--- src/rtl/rr_fanout_pkg.sv ---
// Shared types and the round-robin lane search for rr_fanout_dispatch.
//   lane_t / word_t : lane index and payload types at the default sizes
//   lane_pick_t     : {found, sel} result of a lane search
//   next_lane()     : first free lane scanning ptr, ptr+1, ... mod n
package rr_fanout_pkg;

  localparam int unsigned NUM_LANES_DEF = 5;
  localparam int unsigned DATA_W_DEF    = 8;
  localparam int unsigned MAX_LANES     = 8;
  localparam int unsigned LANE_W_DEF    = $clog2(NUM_LANES_DEF);

  typedef logic [LANE_W_DEF-1:0] lane_t;
  typedef logic [DATA_W_DEF-1:0] word_t;

  typedef struct packed {
    logic       found;
    logic [2:0] sel;
  } lane_pick_t;

  // free_mask bits at or above n must be zero; n is 2..MAX_LANES.
  function automatic lane_pick_t next_lane(input logic [2:0]           ptr,
                                           input logic [MAX_LANES-1:0] free_mask,
                                           input int unsigned          n);
    lane_pick_t  pick;
    int unsigned idx;
    logic [2:0]  idx3;
    pick = '0;
    for (int unsigned k = 0; k < MAX_LANES; k++) begin
      idx  = (32'(ptr) + k) % n;
      idx3 = idx[2:0];
      if (k < n && !pick.found && free_mask[idx3]) begin
        pick.found = 1'b1;
        pick.sel   = idx3;
      end
    end
    return pick;
  endfunction

endpackage

--- src/rtl/rr_fanout_dispatch_sync_fifo.sv ---
// Synchronous FIFO, DEPTH x DATA_W, head word visible on rdata_o.
//   push_i/pop_i : write tail / retire head (caller never overflows/underflows)
//   full_o/empty_o/count_o : occupancy status from registered state
module sync_fifo #(
  parameter int unsigned DEPTH  = 4,
  parameter int unsigned DATA_W = 8
) (
  input  logic                     clk,
  input  logic                     rst_n,
  input  logic                     push_i,
  input  logic                     pop_i,
  input  logic [DATA_W-1:0]        wdata_i,
  output logic [DATA_W-1:0]        rdata_o,
  output logic                     full_o,
  output logic                     empty_o,
  output logic [$clog2(DEPTH):0]   count_o
);

  localparam int unsigned PTR_W = $clog2(DEPTH);

  logic [DATA_W-1:0] mem_q [DEPTH];
  logic [PTR_W-1:0]  wr_q, rd_q;
  logic [PTR_W:0]    cnt_q;

  always_ff @(posedge clk or negedge rst_n) begin
    if (!rst_n) begin
      wr_q  <= '0;
      rd_q  <= '0;
      cnt_q <= '0;
    end else begin
      if (push_i) wr_q <= wr_q + PTR_W'(1);
      if (pop_i)  rd_q <= rd_q + PTR_W'(1);
      case ({push_i, pop_i})
        2'b10:   cnt_q <= cnt_q + (PTR_W+1)'(1);
        2'b01:   cnt_q <= cnt_q - (PTR_W+1)'(1);
        default: cnt_q <= cnt_q;
      endcase
    end
  end

  // Storage is not reset; a word is only read after it has been written.
  always_ff @(posedge clk) begin
    if (push_i) mem_q[wr_q] <= wdata_i;
  end

  assign rdata_o = mem_q[rd_q];
  assign full_o  = (cnt_q == (PTR_W+1)'(DEPTH));
  assign empty_o = (cnt_q == '0);
  assign count_o = cnt_q;

  a_count_bound: assert property (@(posedge clk) disable iff (!rst_n)
    cnt_q <= (PTR_W+1)'(DEPTH));
  a_no_underflow: assert property (@(posedge clk) disable iff (!rst_n)
    pop_i |-> !empty_o);
  a_no_overflow: assert property (@(posedge clk) disable iff (!rst_n)
    push_i |-> !full_o);

endmodule

--- src/rtl/rr_fanout_dispatch.sv ---
// Round-robin fan-out of one valid/ready stream to NUM_LANES registered slots.
//   in_valid/in_ready/in_data     : upstream stream into an input FIFO
//   out_valid/out_ready/out_data  : one registered slot per lane
//   fifo_count, dispatch_count, last_lane : observation status
module rr_fanout_dispatch
  import rr_fanout_pkg::*;
#(
  parameter int unsigned NUM_LANES = 5,
  parameter int unsigned DATA_W    = 8,
  parameter int unsigned DEPTH     = 4,
  parameter int unsigned CNT_W     = 16
) (
  input  logic                          clk,
  input  logic                          rst_n,
  input  logic                          in_valid,
  output logic                          in_ready,
  input  logic [DATA_W-1:0]             in_data,
  output logic [NUM_LANES-1:0]          out_valid,
  input  logic [NUM_LANES-1:0]          out_ready,
  output logic [NUM_LANES*DATA_W-1:0]   out_data,
  output logic [$clog2(DEPTH):0]        fifo_count,
  output logic [CNT_W-1:0]              dispatch_count,
  output logic [$clog2(NUM_LANES)-1:0]  last_lane
);

  localparam int unsigned LANE_W = $clog2(NUM_LANES);

  logic [NUM_LANES-1:0] slot_vld_q, slot_vld_d;
  logic [DATA_W-1:0]    slot_dat_q [NUM_LANES];
  logic [DATA_W-1:0]    slot_dat_d [NUM_LANES];
  logic [LANE_W-1:0]    rr_q, rr_d, last_q, last_d, sel;
  logic [CNT_W-1:0]     cnt_q, cnt_d;
  logic                 alive_q;

  logic                 push, pop, full, empty;
  logic [DATA_W-1:0]    head;
  logic [NUM_LANES-1:0] hs, free;
  logic [MAX_LANES-1:0] free_ext;
  lane_pick_t           pick;

  sync_fifo #(
    .DEPTH  (DEPTH),
    .DATA_W (DATA_W)
  ) u_fifo (
    .clk     (clk),
    .rst_n   (rst_n),
    .push_i  (push),
    .pop_i   (pop),
    .wdata_i (in_data),
    .rdata_o (head),
    .full_o  (full),
    .empty_o (empty),
    .count_o (fifo_count)
  );

  // alive_q holds in_ready low through reset and for the release cycle.
  assign in_ready = alive_q & ~full;
  assign push     = in_valid & in_ready;

  always_comb begin
    hs         = slot_vld_q & out_ready;
    free       = ~slot_vld_q | out_ready;
    free_ext   = '0;
    free_ext[NUM_LANES-1:0] = free;
    pick       = next_lane(3'(rr_q), free_ext, NUM_LANES);
    sel        = LANE_W'(pick.sel);
    pop        = pick.found & ~empty;

    slot_vld_d = slot_vld_q & ~hs;
    slot_dat_d = slot_dat_q;
    rr_d       = rr_q;
    last_d     = last_q;
    cnt_d      = cnt_q;

    for (int unsigned i = 0; i < NUM_LANES; i++) begin
      if (hs[i]) cnt_d = cnt_d + CNT_W'(1);
    end

    // A lane handshaking this cycle counts as free, so it may be refilled.
    if (pop) begin
      slot_vld_d[sel] = 1'b1;
      slot_dat_d[sel] = head;
      last_d          = sel;
      rr_d            = (sel == LANE_W'(NUM_LANES-1)) ? '0 : sel + LANE_W'(1);
    end
  end

  always_ff @(posedge clk or negedge rst_n) begin
    if (!rst_n) begin
      slot_vld_q <= '0;
      for (int unsigned i = 0; i < NUM_LANES; i++) slot_dat_q[i] <= '0;
      rr_q    <= '0;
      last_q  <= '0;
      cnt_q   <= '0;
      alive_q <= 1'b0;
    end else begin
      slot_vld_q <= slot_vld_d;
      slot_dat_q <= slot_dat_d;
      rr_q       <= rr_d;
      last_q     <= last_d;
      cnt_q      <= cnt_d;
      alive_q    <= 1'b1;
    end
  end

  always_comb begin
    out_data = '0;
    for (int unsigned i = 0; i < NUM_LANES; i++) begin
      out_data[i*DATA_W +: DATA_W] = slot_dat_q[i];
    end
  end

  assign out_valid      = slot_vld_q;
  assign dispatch_count = cnt_q;
  assign last_lane      = last_q;

endmodule

--- config.mk ---
export PLATFORM = ihp-sg13g2
export DESIGN_NAME = rr_fanout_dispatch
export DESIGN_NICKNAME = d
export VERILOG_FILES = /design/src/rtl/rr_fanout_pkg.sv /design/src/rtl/rr_fanout_dispatch_sync_fifo.sv /design/src/rtl/rr_fanout_dispatch.sv
export SDC_FILE = /design/constraint.sdc
export NUM_CORES = 1
export LEC_CHECK = 0
export ABC_CLOCK_PERIOD_IN_PS = 4750
export BUFFER_PORTS_ARGS = -buffer_cell sg13g2_buf_2
export CAP_MARGIN = 40
export CORE_UTILIZATION = 55
export CTS_BUF_LIST = sg13g2_buf_8
export CTS_CLUSTER_SIZE = 4
export DETAILED_ROUTE_END_ITERATION = 10
export GPL_TIMING_DRIVEN = 0
export PLACE_DENSITY = 0.78
export SETUP_SLACK_MARGIN = 0.3
export SYNTH_ARGS = -nofsm -noshare
export SYNTH_HDL_FRONTEND = slang
export SYNTH_HIERARCHICAL = 1
export SYNTH_SLANG_ARGS = --single-unit
export TNS_END_PERCENT = 10
--- constraint.sdc ---
create_clock -name clk -period 4.75 [get_ports clk]
set_input_delay 0.95 -clock clk [delete_from_list [all_inputs] [get_ports clk]]
set_output_delay 0.95 -clock clk [all_outputs]
set_load 0.1 [all_outputs]
Word level (Yosys, flattened, before mapping):

Memories as Yosys holds them, arrays and structs flattened.
Cells that the tools add are included.

* register bits after elaboration: 75
* bits in latches: 0
* bits in writable memories: 32
* ROM bits: 0
* input bits: 16
* output and inout bits: 68
* memories: 1

* add/sub/neg operators: 14
* $mul: 0
* divide/modulo/power cells: 5
* magnitude comparators: 9
* eq/ne operators: 4
* shift operators: 0
* mux-type cells: 30
* bitwise operators: 12
* reduce and logical (&&, ||, !) cells: 12

Memories
* u_fifo.mem_q: words 4, bits a word 8, read ports 1, clocked after Yosys merged registers in 0, wr ports 1, line rr_fanout_dispatch_sync_fifo.sv:21 `logic [DATA_W-1:0] mem_q [DEPTH];`

Operator list (count)
* remainder unit 32 x 3 -> 32 bit, second input constant: 4
* adder 16 x 1 -> 16 bit, second input constant: 5
* 2-to-1 mux 16 bit: 5
* bitwise mux 40 bit: 1
* remainder unit 3 x 3 -> 32 bit, second input constant: 1
* demux 8 bit (select 3 bit): 1
* < comparator 3 x 4 -> 1 bit, second input constant: 6
* 2-to-1 mux 4 bit: 5
* binary-select mux 1 bit (select 3 bit): 5
* bitwise AND 5 bit: 2
* inverter 5 bit: 2
* bitwise OR 5 bit: 2
* adder 3 x 2 -> 4 bit, second input constant: 2
* 2-to-1 mux 1 bit: 8
* 2-to-1 mux 8 bit: 1
* adder 3 x 1 -> 3 bit, second input constant: 2
* == test 3 bit, second input constant: 2
* logical AND 1 bit: 6
* one-hot mux 3 bit (2 select lines): 1
* 2-to-1 mux 5 bit: 1
* adder 2 x 1 -> 2 bit, second input constant: 2
* adder 3 x 1 -> 4 bit, second input constant: 1
* adder 3 x 3 -> 4 bit, second input constant: 1
* >= comparator 4 bit, second input constant: 1
* other kinds (13): 19

Depth between registers and ports, before layout:

Gate-level depths: netlist of the first run.

* word-level depth: 23
* mapped depth: 14
* gate-level depth less buffers: 10

Hierarchy:

Netlist of the first run, hierarchy kept.

Modules (own cells, without submodules)
* rr_fanout_dispatch: times used 1, cells an instance 486, area an instance 8271.4 um^2, seq. area each 3331.2 um^2
* sync_fifo: times used 1, cells an instance 107, area an instance 3108.0 um^2, seq. area each 1910.6 um^2

Worst setup path after synthesis of the first run:

Ideal clock, no wire load.

* path type: input to register
* start: input port out_ready[1]
* end: register cnt_q[14] (netlist: dispatch_count[14])
* library setup time: 138 ps
* arrival time: 2588 ps
* required time: 4612 ps
* path slack: 2024 ps
* stages on the path: 13
* cells stage by stage: buf_8 a21o_1 buf_1 a21o_2 and3_1 xor2_1 nand4_1 or4_1 buf_8 or3_1 nor4_2 a221oi_1 xnor2_1

* word-level cells in the longest chain between the ends: 8

Ends and longest elaborated chain
* start: declaration: line rr_fanout_dispatch.sv:19 `input logic [NUM_LANES-1:0] out_ready,`
* bitwise AND 5 bit (*): line rr_fanout_dispatch.sv:61 `hs = slot_vld_q & out_ready;`
* 2-to-1 mux 16 bit (*): line rr_fanout_dispatch.sv:76 `if (hs[i]) cnt_d = cnt_d + CNT_W'(1);`
* adder 16 x 1 -> 16 bit: line rr_fanout_dispatch.sv:76
* 2-to-1 mux 16 bit (*): line rr_fanout_dispatch.sv:76
* adder 16 x 1 -> 16 bit: line rr_fanout_dispatch.sv:76
* 2-to-1 mux 16 bit (*): line rr_fanout_dispatch.sv:76
* adder 16 x 1 -> 16 bit: line rr_fanout_dispatch.sv:76
* 2-to-1 mux 16 bit (*): line rr_fanout_dispatch.sv:76
* named net cnt_d[14]: line rr_fanout_dispatch.sv:32 `logic [CNT_W-1:0] cnt_q, cnt_d;`
* end signal: assignment: line rr_fanout_dispatch.sv:101 `cnt_q <= cnt_d;`
* end: declaration: line rr_fanout_dispatch.sv:32

Mark *: on every way through the listed nets, which the timed path passes. The rest lies on a longest branch.
A chain may end at the register's enable or synchronous reset.

Worst setup path in the final report of the first run:

* start: input port out_ready[2]
* end: register slot_dat_q, in the netlist out_data[22]

* elaborated cells between the ends (all ways): 32
* classes of those cells: order compare: 2; mux: 18; bitwise: 3; reduce/logical: 9

RTL lines
* bitwise OR 5 bit (*): line rr_fanout_dispatch.sv:62 `free = ~slot_vld_q | out_ready;`
* binary-select mux 1 bit (select 3 bit): line rr_fanout_pkg.sv:31 `if (k < n && !pick.found && free_mask[idx3]) begin`
* 2-to-1 mux 1 bit (implied by the code): line rr_fanout_pkg.sv:31
* 2-to-1 mux 4 bit: line rr_fanout_pkg.sv:31
* logical NOT 1 bit: line rr_fanout_pkg.sv:31
* logical AND 1 bit: line rr_fanout_pkg.sv:31
* 2-to-1 mux 4 bit: line rr_fanout_pkg.sv:31
* logical NOT 1 bit: line rr_fanout_pkg.sv:31
* [... 2 more ...]
* logical NOT 1 bit: line rr_fanout_pkg.sv:31
* logical AND 1 bit: line rr_fanout_pkg.sv:31
* 2-to-1 mux 4 bit: line rr_fanout_pkg.sv:31
* logical NOT 1 bit: line rr_fanout_pkg.sv:31
* logical AND 1 bit: line rr_fanout_pkg.sv:31
* 2-to-1 mux 4 bit (*): line rr_fanout_pkg.sv:31
* bitwise AND 1 bit (*): line rr_fanout_dispatch.sv:67 `pop = pick.found & ~empty;`
* named net pop: line rr_fanout_dispatch.sv:35 `logic push, pop, full, empty;`
* end signal: assignment: line rr_fanout_dispatch.sv:98 `slot_dat_q <= slot_dat_d;`
* end: declaration: line rr_fanout_dispatch.sv:29 `logic [DATA_W-1:0] slot_dat_q [NUM_LANES];`

Mark *: on every way through the listed nets, which the timed path passes. The rest lies on a longest branch. The select of a mux whose other input is x is not followed.

==> results_dict.tcl, run 1 <==
set metrics [dict create \
    p_leak_uw 0.526 \
    nNetsFinal 776 \
    crit_required_ns 4.86 \
    drc 0 \
    yosysUniqueCellTypes 42 \
    timing.final.crit_period_ns 3.35 \
    setup_viol 0 \
    hold_viol 0 \
    r2r-start "rr_q[0]" \
    synth_cells 593 \
    hpwl_um 17500 \
    final_antenna_net_count 0 \
    cts_max_level 4 \
    yosysSeqAreaShare 0.461 \
    ys_warn_count 4 \
    slew_violations 0 \
    cts_setup_buffers 0 \
    syn_area_sq_um 11400 \
    cts-resized-gates 0 \
    gr-usage-metal4 0 \
    drt-metal2-wl_um 12100 \
    violations "fanout limit" \
    ys_ff_latch 107 \
    worstPathArrival_ns 3.45 \
    crit_path_max_incr_delay_ns 0.28 \
    cp-start-kind "input pin" \
    crit_top_cell "buf_1" \
    viasPerCell 6.62 \
    place.gp.congestion 0.499 \
    metal3_usage 0.136 \
    startpoint "out_ready[2]" \
    grt-ovfl-total 0 \
    min_from "last_lane[0]" \
    cts_tree "built" \
    route.metal3.wl_um 9080 \
    cts_hold_buffers 0 \
    slew_headroom 0.826 \
    drive_above_1_share 0.185 \
    hold_depth 2 \
    die_h_um 179 \
    clk_pin_slew_worst_paths_ns 0.03 \
    die_area_sq_um 32000 \
    status "finished with violations" \
    syn_area_per_cell_sq_um 19.2 \
    finalCritPeriodShare 0.704 \
    numClockSinks 107 \
    hp-class "flip-flop to flip-flop" \
    whs_ns 0.293 \
    io_pins 84 \
    wl_um 22100 \
    track_usage 0.0927 \
    multi_input_area_sq_um 5420 \
    wl_metal4_um 876 \
    final_cell_mix "dfrbpq_1 (107), buf_2 (92), mux2_1 (87)" \
    p_per_area_nw_per_um2 399 \
    max_slew.worst_pin.slew_ns 0.436 \
    synth_top_area_share 0.461 \
    drt_iter0_drc 458 \
    antenna_found_initial 0 \
    avgRoutedWirePerCell_um 28.9 \
    layout_commonest_cell "dfrbpq_1" \
    rrSetupSlack_ns 1.72 \
    skew_ns 0.00510 \
    n_tap_cell 0 \
    antenna_cells 0 \
    totalPowerFinal_uw 5200 \
    grt_first_pass_wirelength_um 34600 \
    busiest_layer "Metal2" \
    endpoint_kind "flip-flop" \
    grt_pass1_vias 5077 \
    clock-root-buffer "buf_8" \
    crit_chain "buf_16 -> nand2b_1 -> buf_1 -> mux2_1 -> a221oi_1 -> a21oi_1 -> a221oi_1 -> nand3b_1 -> nor2b_1 -> buf_2 -> buf_1 -> buf_1 -> and3_2 -> nand2_1 -> buf_2 -> buf_1 -> mux2_1" \
    hold_end "last_lane[0]" \
    pre_cts_slack_ns 1.21 \
    core_sq_um 20100 \
    std_cell_rows 37 \
    syn2layout_area_growth_pct 14.5 \
    drv_cap 0 \
    regArea_sq_um 5240 \
    fin_tns_setup_ns 0 \
    io_buffers 80 \
    fill_cells 978 \
    crit_path_top_delay_cell "a221oi_1" \
    grt_start_max_net_pins 17 \
    grtUsagemetal2 0.246 \
    reg2reg_to "out_data[22]" \
    yosysTopAreaCell "dfrbpq_1" \
    vias 5052 \
    fin_area_sq_um 13000 \
    fmax_ghz 0.299 \
    cts-buffers-inserted 17 \
    ys.flop_type "dfrbpq_1" \
    placed_area_sq_um 12600 \
    rsz0062_at_grt "false" \
    die_w_um 179 \
    ir_worst_vdd_v 0.00659 \
    drt-pass1-iter-count 7 \
    clk_latency_ns 0.23 \
    fin_ws_ns 1.40 \
    cts_buffer_depth 2 \
    initial_utilization 0.567 \
    cp_max_fo 8 \
    worstSetupPathType "input pin to flip-flop" \
    reg2reg_depth 19 \
    synthTopCellsByArea "dfrbpq_1 (46%), mux2_1 (14%), xnor2_1 (3.7%)" \
    drv_fanout 1 \
]
[layer usage]
| layer | part of all wire | vias to the layer above |
|---|---|---|
| Metal5 | 0.0018 | - |
| Metal4 | 0.040 | 4 |
| Metal3 | 0.41 | 177 |
| Metal2 | 0.55 | 2366 |
| Metal1 | - | 2505 |
[logic make-up after synthesis]
kind of cell,after synthesis,synth area share
AOI/OAI and AO/OA,93,0.0892
DFF,107,0.461
xor gates and xnor gates,43,0.0548
other,2,0.00128
and+or+nand+nor,196,0.161
buffers and inverters,55,0.0622
muxes,97,0.171
[critical path, delay by kind of cell]
kind            cells  cell delay, ns
buf+inv             7            0.97
mux                 2            0.39
simple gates        5            0.50
compound gates      3            0.64
[layout make-up]
| type | instances | share of cell area |
|---|---|---|
| Buffer | 39 | 0.0468 |
| Clock buffer | 17 | 0.0308 |
| Clock inverter | 5 | 0.00209 |
| Inverter | 16 | 0.00752 |
| Multi-Input combinational cell | 429 | 0.416 |
| Sequential cell | 107 | 0.402 |
| Tie cell | 33 | 0.0184 |
| Timing Repair Buffer | 117 | 0.0763 |
[stage by stage]
step           utilization  instances
2_1_floorplan            -        624
3_3_place_gp         0.614        704
3_5_place_dp         0.628        741
4_1_cts              0.649        763
5_1_grt              0.649        763
6_report             0.649        763
[registers in the layout (all words and copies together), names as in the netlist]
name / flops
out_data: 40
u_fifo/mem_q: 32
dispatch_count: 16
out_valid: 5
last_lane: 3
rr_q: 3
u_fifo/count_o: 3
u_fifo/rd_q: 2
u_fifo/wr_q: 2
alive_q: 1
[Yosys cell counts (all sizes together) (12+ instances only)]
master	count
a21o	20
a21oi	18
a221oi	14
a22oi	12
and2	22
buf	39
dfrbpq	107
inv	16
mux2	88
nand2	38
nand3	13
nand4	15
nor2	35
nor2b	14
o21ai	29
xnor2	29
xor2	14
[worst max path at each step]
stage / endpoint / slack (ns) / depth (start not counted)
final: out_data[22] / 1.40 / 17
after global routing: out_data[22] / 1.20 / 17
after CTS: out_data[22] / 1.44 / 17
after detailed placement: out_data[22] / 1.21 / 17
after global placement: out_data[23] / 1.65 / 14
after floorplan: dispatch_count[14] / 2.02 / 13
[power breakdown]
| part | total, uW | internal (uW) | switching [uW] |
|---|---|---|---|
| combinational | 2720 | 1000 | 1720 |
| sequential | 2000 | 1830 | 176 |
| clock | 477 | 264 | 213 |
| total | 5200 | 3090 | 2110 |
Power figures use the tool's default switching activity.
==> run 2, diff against run 1 <==
- ABC_AREA: not set -> 1
- ABC_CLOCK_PERIOD_IN_PS: 4750 -> 2700
- CORE_UTILIZATION: 55 -> 54
- PLACE_DENSITY: 0.78 -> 0.8
- clock period: 4.75 -> 2.7 ns (I/O delays scaled with it)
==> run 2 against run 1 <==
The flow still finishes with violations (fanout limit). Global-route usage rose by 0.16 points. Utilization rose by 4.2 points. Area after synthesis is 3.9% lower. Wire length grew 6.1%. Sequential cell count unchanged. First-iteration DRC count fell by 20%. Hold slack got worse by 0.0017 ns. Synthesized cell count up 30%. Critical endpoint is now dispatch_count[14]. Via count rose by 18%. Cell area grew 5.0%. Clock power increased by 81%. Die area shrank 1.7%.
==> results_dict.tcl, run 2 <==
set metrics [dict create \
    status "finished with violations" \
    violations "fanout limit" \
    drt_iter0_drc 365 \
    avgRoutedWirePerCell_um 22.8 \
    cts_tree "built" \
    p_switching_uw 4020 \
    clk_latency_ns 0.23 \
    pre_cts_slack_ns -0.400 \
    fin_area_sq_um 13700 \
    max_slew.worst_pin.slew_ns 0.243 \
    cts_max_level 4 \
    synth_xor_area_frac 0.0611 \
    min_from "out_data[5]" \
    largest_reg_flops 40 \
    drc 0 \
    die_h_um 177 \
    die_area_sq_um 31400 \
    cts-buffers-inserted 17 \
    antenna_found_initial 0 \
    grt-ovfl-total 0 \
    placed_area_sq_um 12100 \
    yosysTopAreaCell "dfrbpq_1" \
    ir_worst_vdd_v 0.00776 \
    slew_headroom 0.903 \
    drv_fanout 1 \
    antenna_cells 0 \
    dp.cells 913 \
    reg2reg_to "dispatch_count[14]" \
    crit_path_max_incr_delay_ns 0.20 \
    timing.final.crit_period_ns 2.67 \
    yosys-top-cells-count "nand2_1 (210), dfrbpq_1 (107), o21ai_1 (89), inv_1 (72), nor2_1 (56)" \
    hold_viol 0 \
    final_util 0.691 \
    synth_comb_area_leader "simple AND/OR/NAND/NOR gates" \
    synth_compound_area_frac 0.119 \
    p_leak_uw 0.476 \
    finalCritPeriodShare 0.988 \
    cp-start-kind "input pin" \
    worstPathArrival_ns 2.77 \
    rrSetupSlack_ns 0.20 \
    clk_pin_slew_worst_paths_ns 0.03 \
    yosysUniqueCellTypes 31 \
    yosysSeqAreaShare 0.480 \
    clock-root-buffer "buf_8" \
    ys.flop_type "dfrbpq_1" \
    p_per_area_nw_per_um2 673 \
    drt-pass1-iter-count 5 \
    n_tap_cell 0 \
    hold_end "out_data[5]" \
    clkPwrFrac 0.094 \
    internal-power_uw 5180 \
    syn_area_per_cell_sq_um 14.2 \
    ys_ff_latch 107 \
    endpoint_kind "flip-flop" \
    hpwl_um 17100 \
    io_pins 84 \
    layout_commonest_cell "nand2_1" \
    track_usage 0.0943 \
    skew_ns 0.00654 \
    synth_top_area_share 0.480 \
    swShare 0.437 \
    ys_warn_count 4 \
    nNetsFinal 1029 \
    grt_start_max_net_pins 17 \
    syn2layout_area_growth_pct 25.1 \
    final_cell_mix "nand2_1 (195), dfrbpq_1 (102), buf_2 (97)" \
    setup_viol 0 \
    fmax_ghz 0.375 \
    drive_above_1_share 0.232 \
    io_buffers 83 \
    fin_ws_ns 0.0331 \
    synth.most_common_cell "nand2_1" \
    vias 5954 \
    wl_um 23400 \
    crit_chain "buf_16 -> nand3_1 -> buf_4 -> nand2_2 -> nor2b_1 -> nor2_1 -> nor2_2 -> nand2_2 -> nor2_2 -> nand2_2 -> nor2_2 -> nand3_1 -> buf_2 -> xnor2_1 -> nand3_1 -> o21ai_1 -> nand3_1 -> nor2b_2 -> nand2_2 -> o21ai_1 -> xnor2_1" \
    rsz0062_at_grt "true" \
    place.gp.congestion 0.482 \
    seqPwrFrac 0.379 \
    crit_required_ns 2.80 \
    synth_cells 768 \
    slew_violations 0 \
    std_cell_rows 37 \
    crit_path_top_delay_cell "o21ai_1" \
    comb_power_share 0.527 \
    initial_utilization 0.552 \
    drv_cap 0 \
    syn_area_sq_um 10900 \
    cts_buffer_depth 2 \
    instances_no_fill 1026 \
    final_antenna_net_count 0 \
    numClockSinks 107 \
    hp-class "flip-flop to flip-flop" \
    synth-simple-area-share 0.275 \
    viasPerCell 5.80 \
    hold_depth 2 \
    reg2reg_depth 19 \
    worstSetupPathType "input pin to flip-flop" \
    die_w_um 177 \
    synth_mux_area_frac 0.00166 \
    grt_pass1_vias 5683 \
    r2r-start "out_valid[0]" \
    core_sq_um 19800 \
    cp_max_fo 7 \
    fill_cells 922 \
    synthTopCellsByArea "dfrbpq_1 (48%), nand2_1 (14%), o21ai_1 (7.4%)" \
    grt_first_pass_wirelength_um 34600 \
]
[run 2: cell types whose count changed in the layout (fill, tap and decap cells not counted), moves of 19 or more]
cell | previous run | this run
nand2_1 | 38 | 195
nand3_1 | 13 | 44
buf_1 | 49 | 96
inv_1 | 17 | 76
nor2_2 | 3 | 32
mux2_1 | 87 | 1
and2_1 | 21 | 2
o21ai_1 | 29 | 89
nand2_2 | 0 | 27
[run 2: kinds of logic after synthesis]
| group | after synthesis |
|---|---|
| simple gates | 376 |
| compound gates | 138 |
| flops | 107 |
| buf+inv | 98 |
| xor+xnor | 46 |
| other cells | 2 |
| mux | 1 |
[run 2: metrics by stage]
step / hold WS (ns) / power [uW] / TNS, ns
floorplan: 0.267 / 6590 / 0
global placement: 0.277 / 7450 / -0.802
detailed placement: 0.282 / 7660 / -10.72
CTS: 0.292 / 8680 / 0
global route: 0.309 / 9670 / -0.427
finish: 0.291 / 9200 / 0
[run 2: how the worst max path moves through the flow]
stage | start | to | slack, ns | depth (start not counted)
after floorplan | out_ready[0] | dispatch_count[15] | 0.05 | 18
after global placement | out_ready[0] | dispatch_count[15] | -0.31 | 19
after detailed placement | out_ready[0] | dispatch_count[15] | -0.40 | 19
after CTS | out_ready[0] | dispatch_count[14] | 0.16 | 19
after global routing | out_ready[0] | dispatch_count[14] | -0.18 | 21
final | out_ready[0] | dispatch_count[14] | 0.03 | 21
[run 2: final cells by class]
cell class | count | area [sq um] | area share
Multi-Input combinational cell | 561 | 5210 | 0.381
Inverter | 76 | 445 | 0.0325
Sequential cell | 107 | 5250 | 0.384
Clock buffer | 17 | 401 | 0.0293
Buffer | 22 | 305 | 0.0223
Timing Repair Buffer | 195 | 1740 | 0.127
Clock inverter | 15 | 81.6 | 0.00597
Tie cell | 33 | 240 | 0.0175
[run 2: what timing repair did]
item,CTS,global route
endpoints found under the setup margin,54,54
pin swaps,26,59
resized for setup,35,63
setup buffers,37,44
hold buffers,0,0
[run 2: metal layers]
layer	vias to the layer above	wire length (um)	track usage
Metal5	-	0	0
Metal4	0	1380	0.00202
Metal3	244	9690	0.144
Metal2	2673	12300	0.242
Metal1	3037	-	-
[run 2: power groups by stage]
stage	Sequential (uW)	Clock [uW]	Combinational (uW)
finish	3480	864	4850
global route	3550	936	5190
CTS	3480	877	4320
detailed placement	3490	0	4160
global placement	3490	0	3960
floorplan	4740	0	1850
[run 2: worst max-delay path, delay by kind of cell]
kind / cells / cell delay, ns
and+or+nand+nor: 14 / 1.38
xor gates and xnor gates: 2 / 0.23
buffers and inverters: 3 / 0.31
AOI/OAI and AO/OA: 2 / 0.32
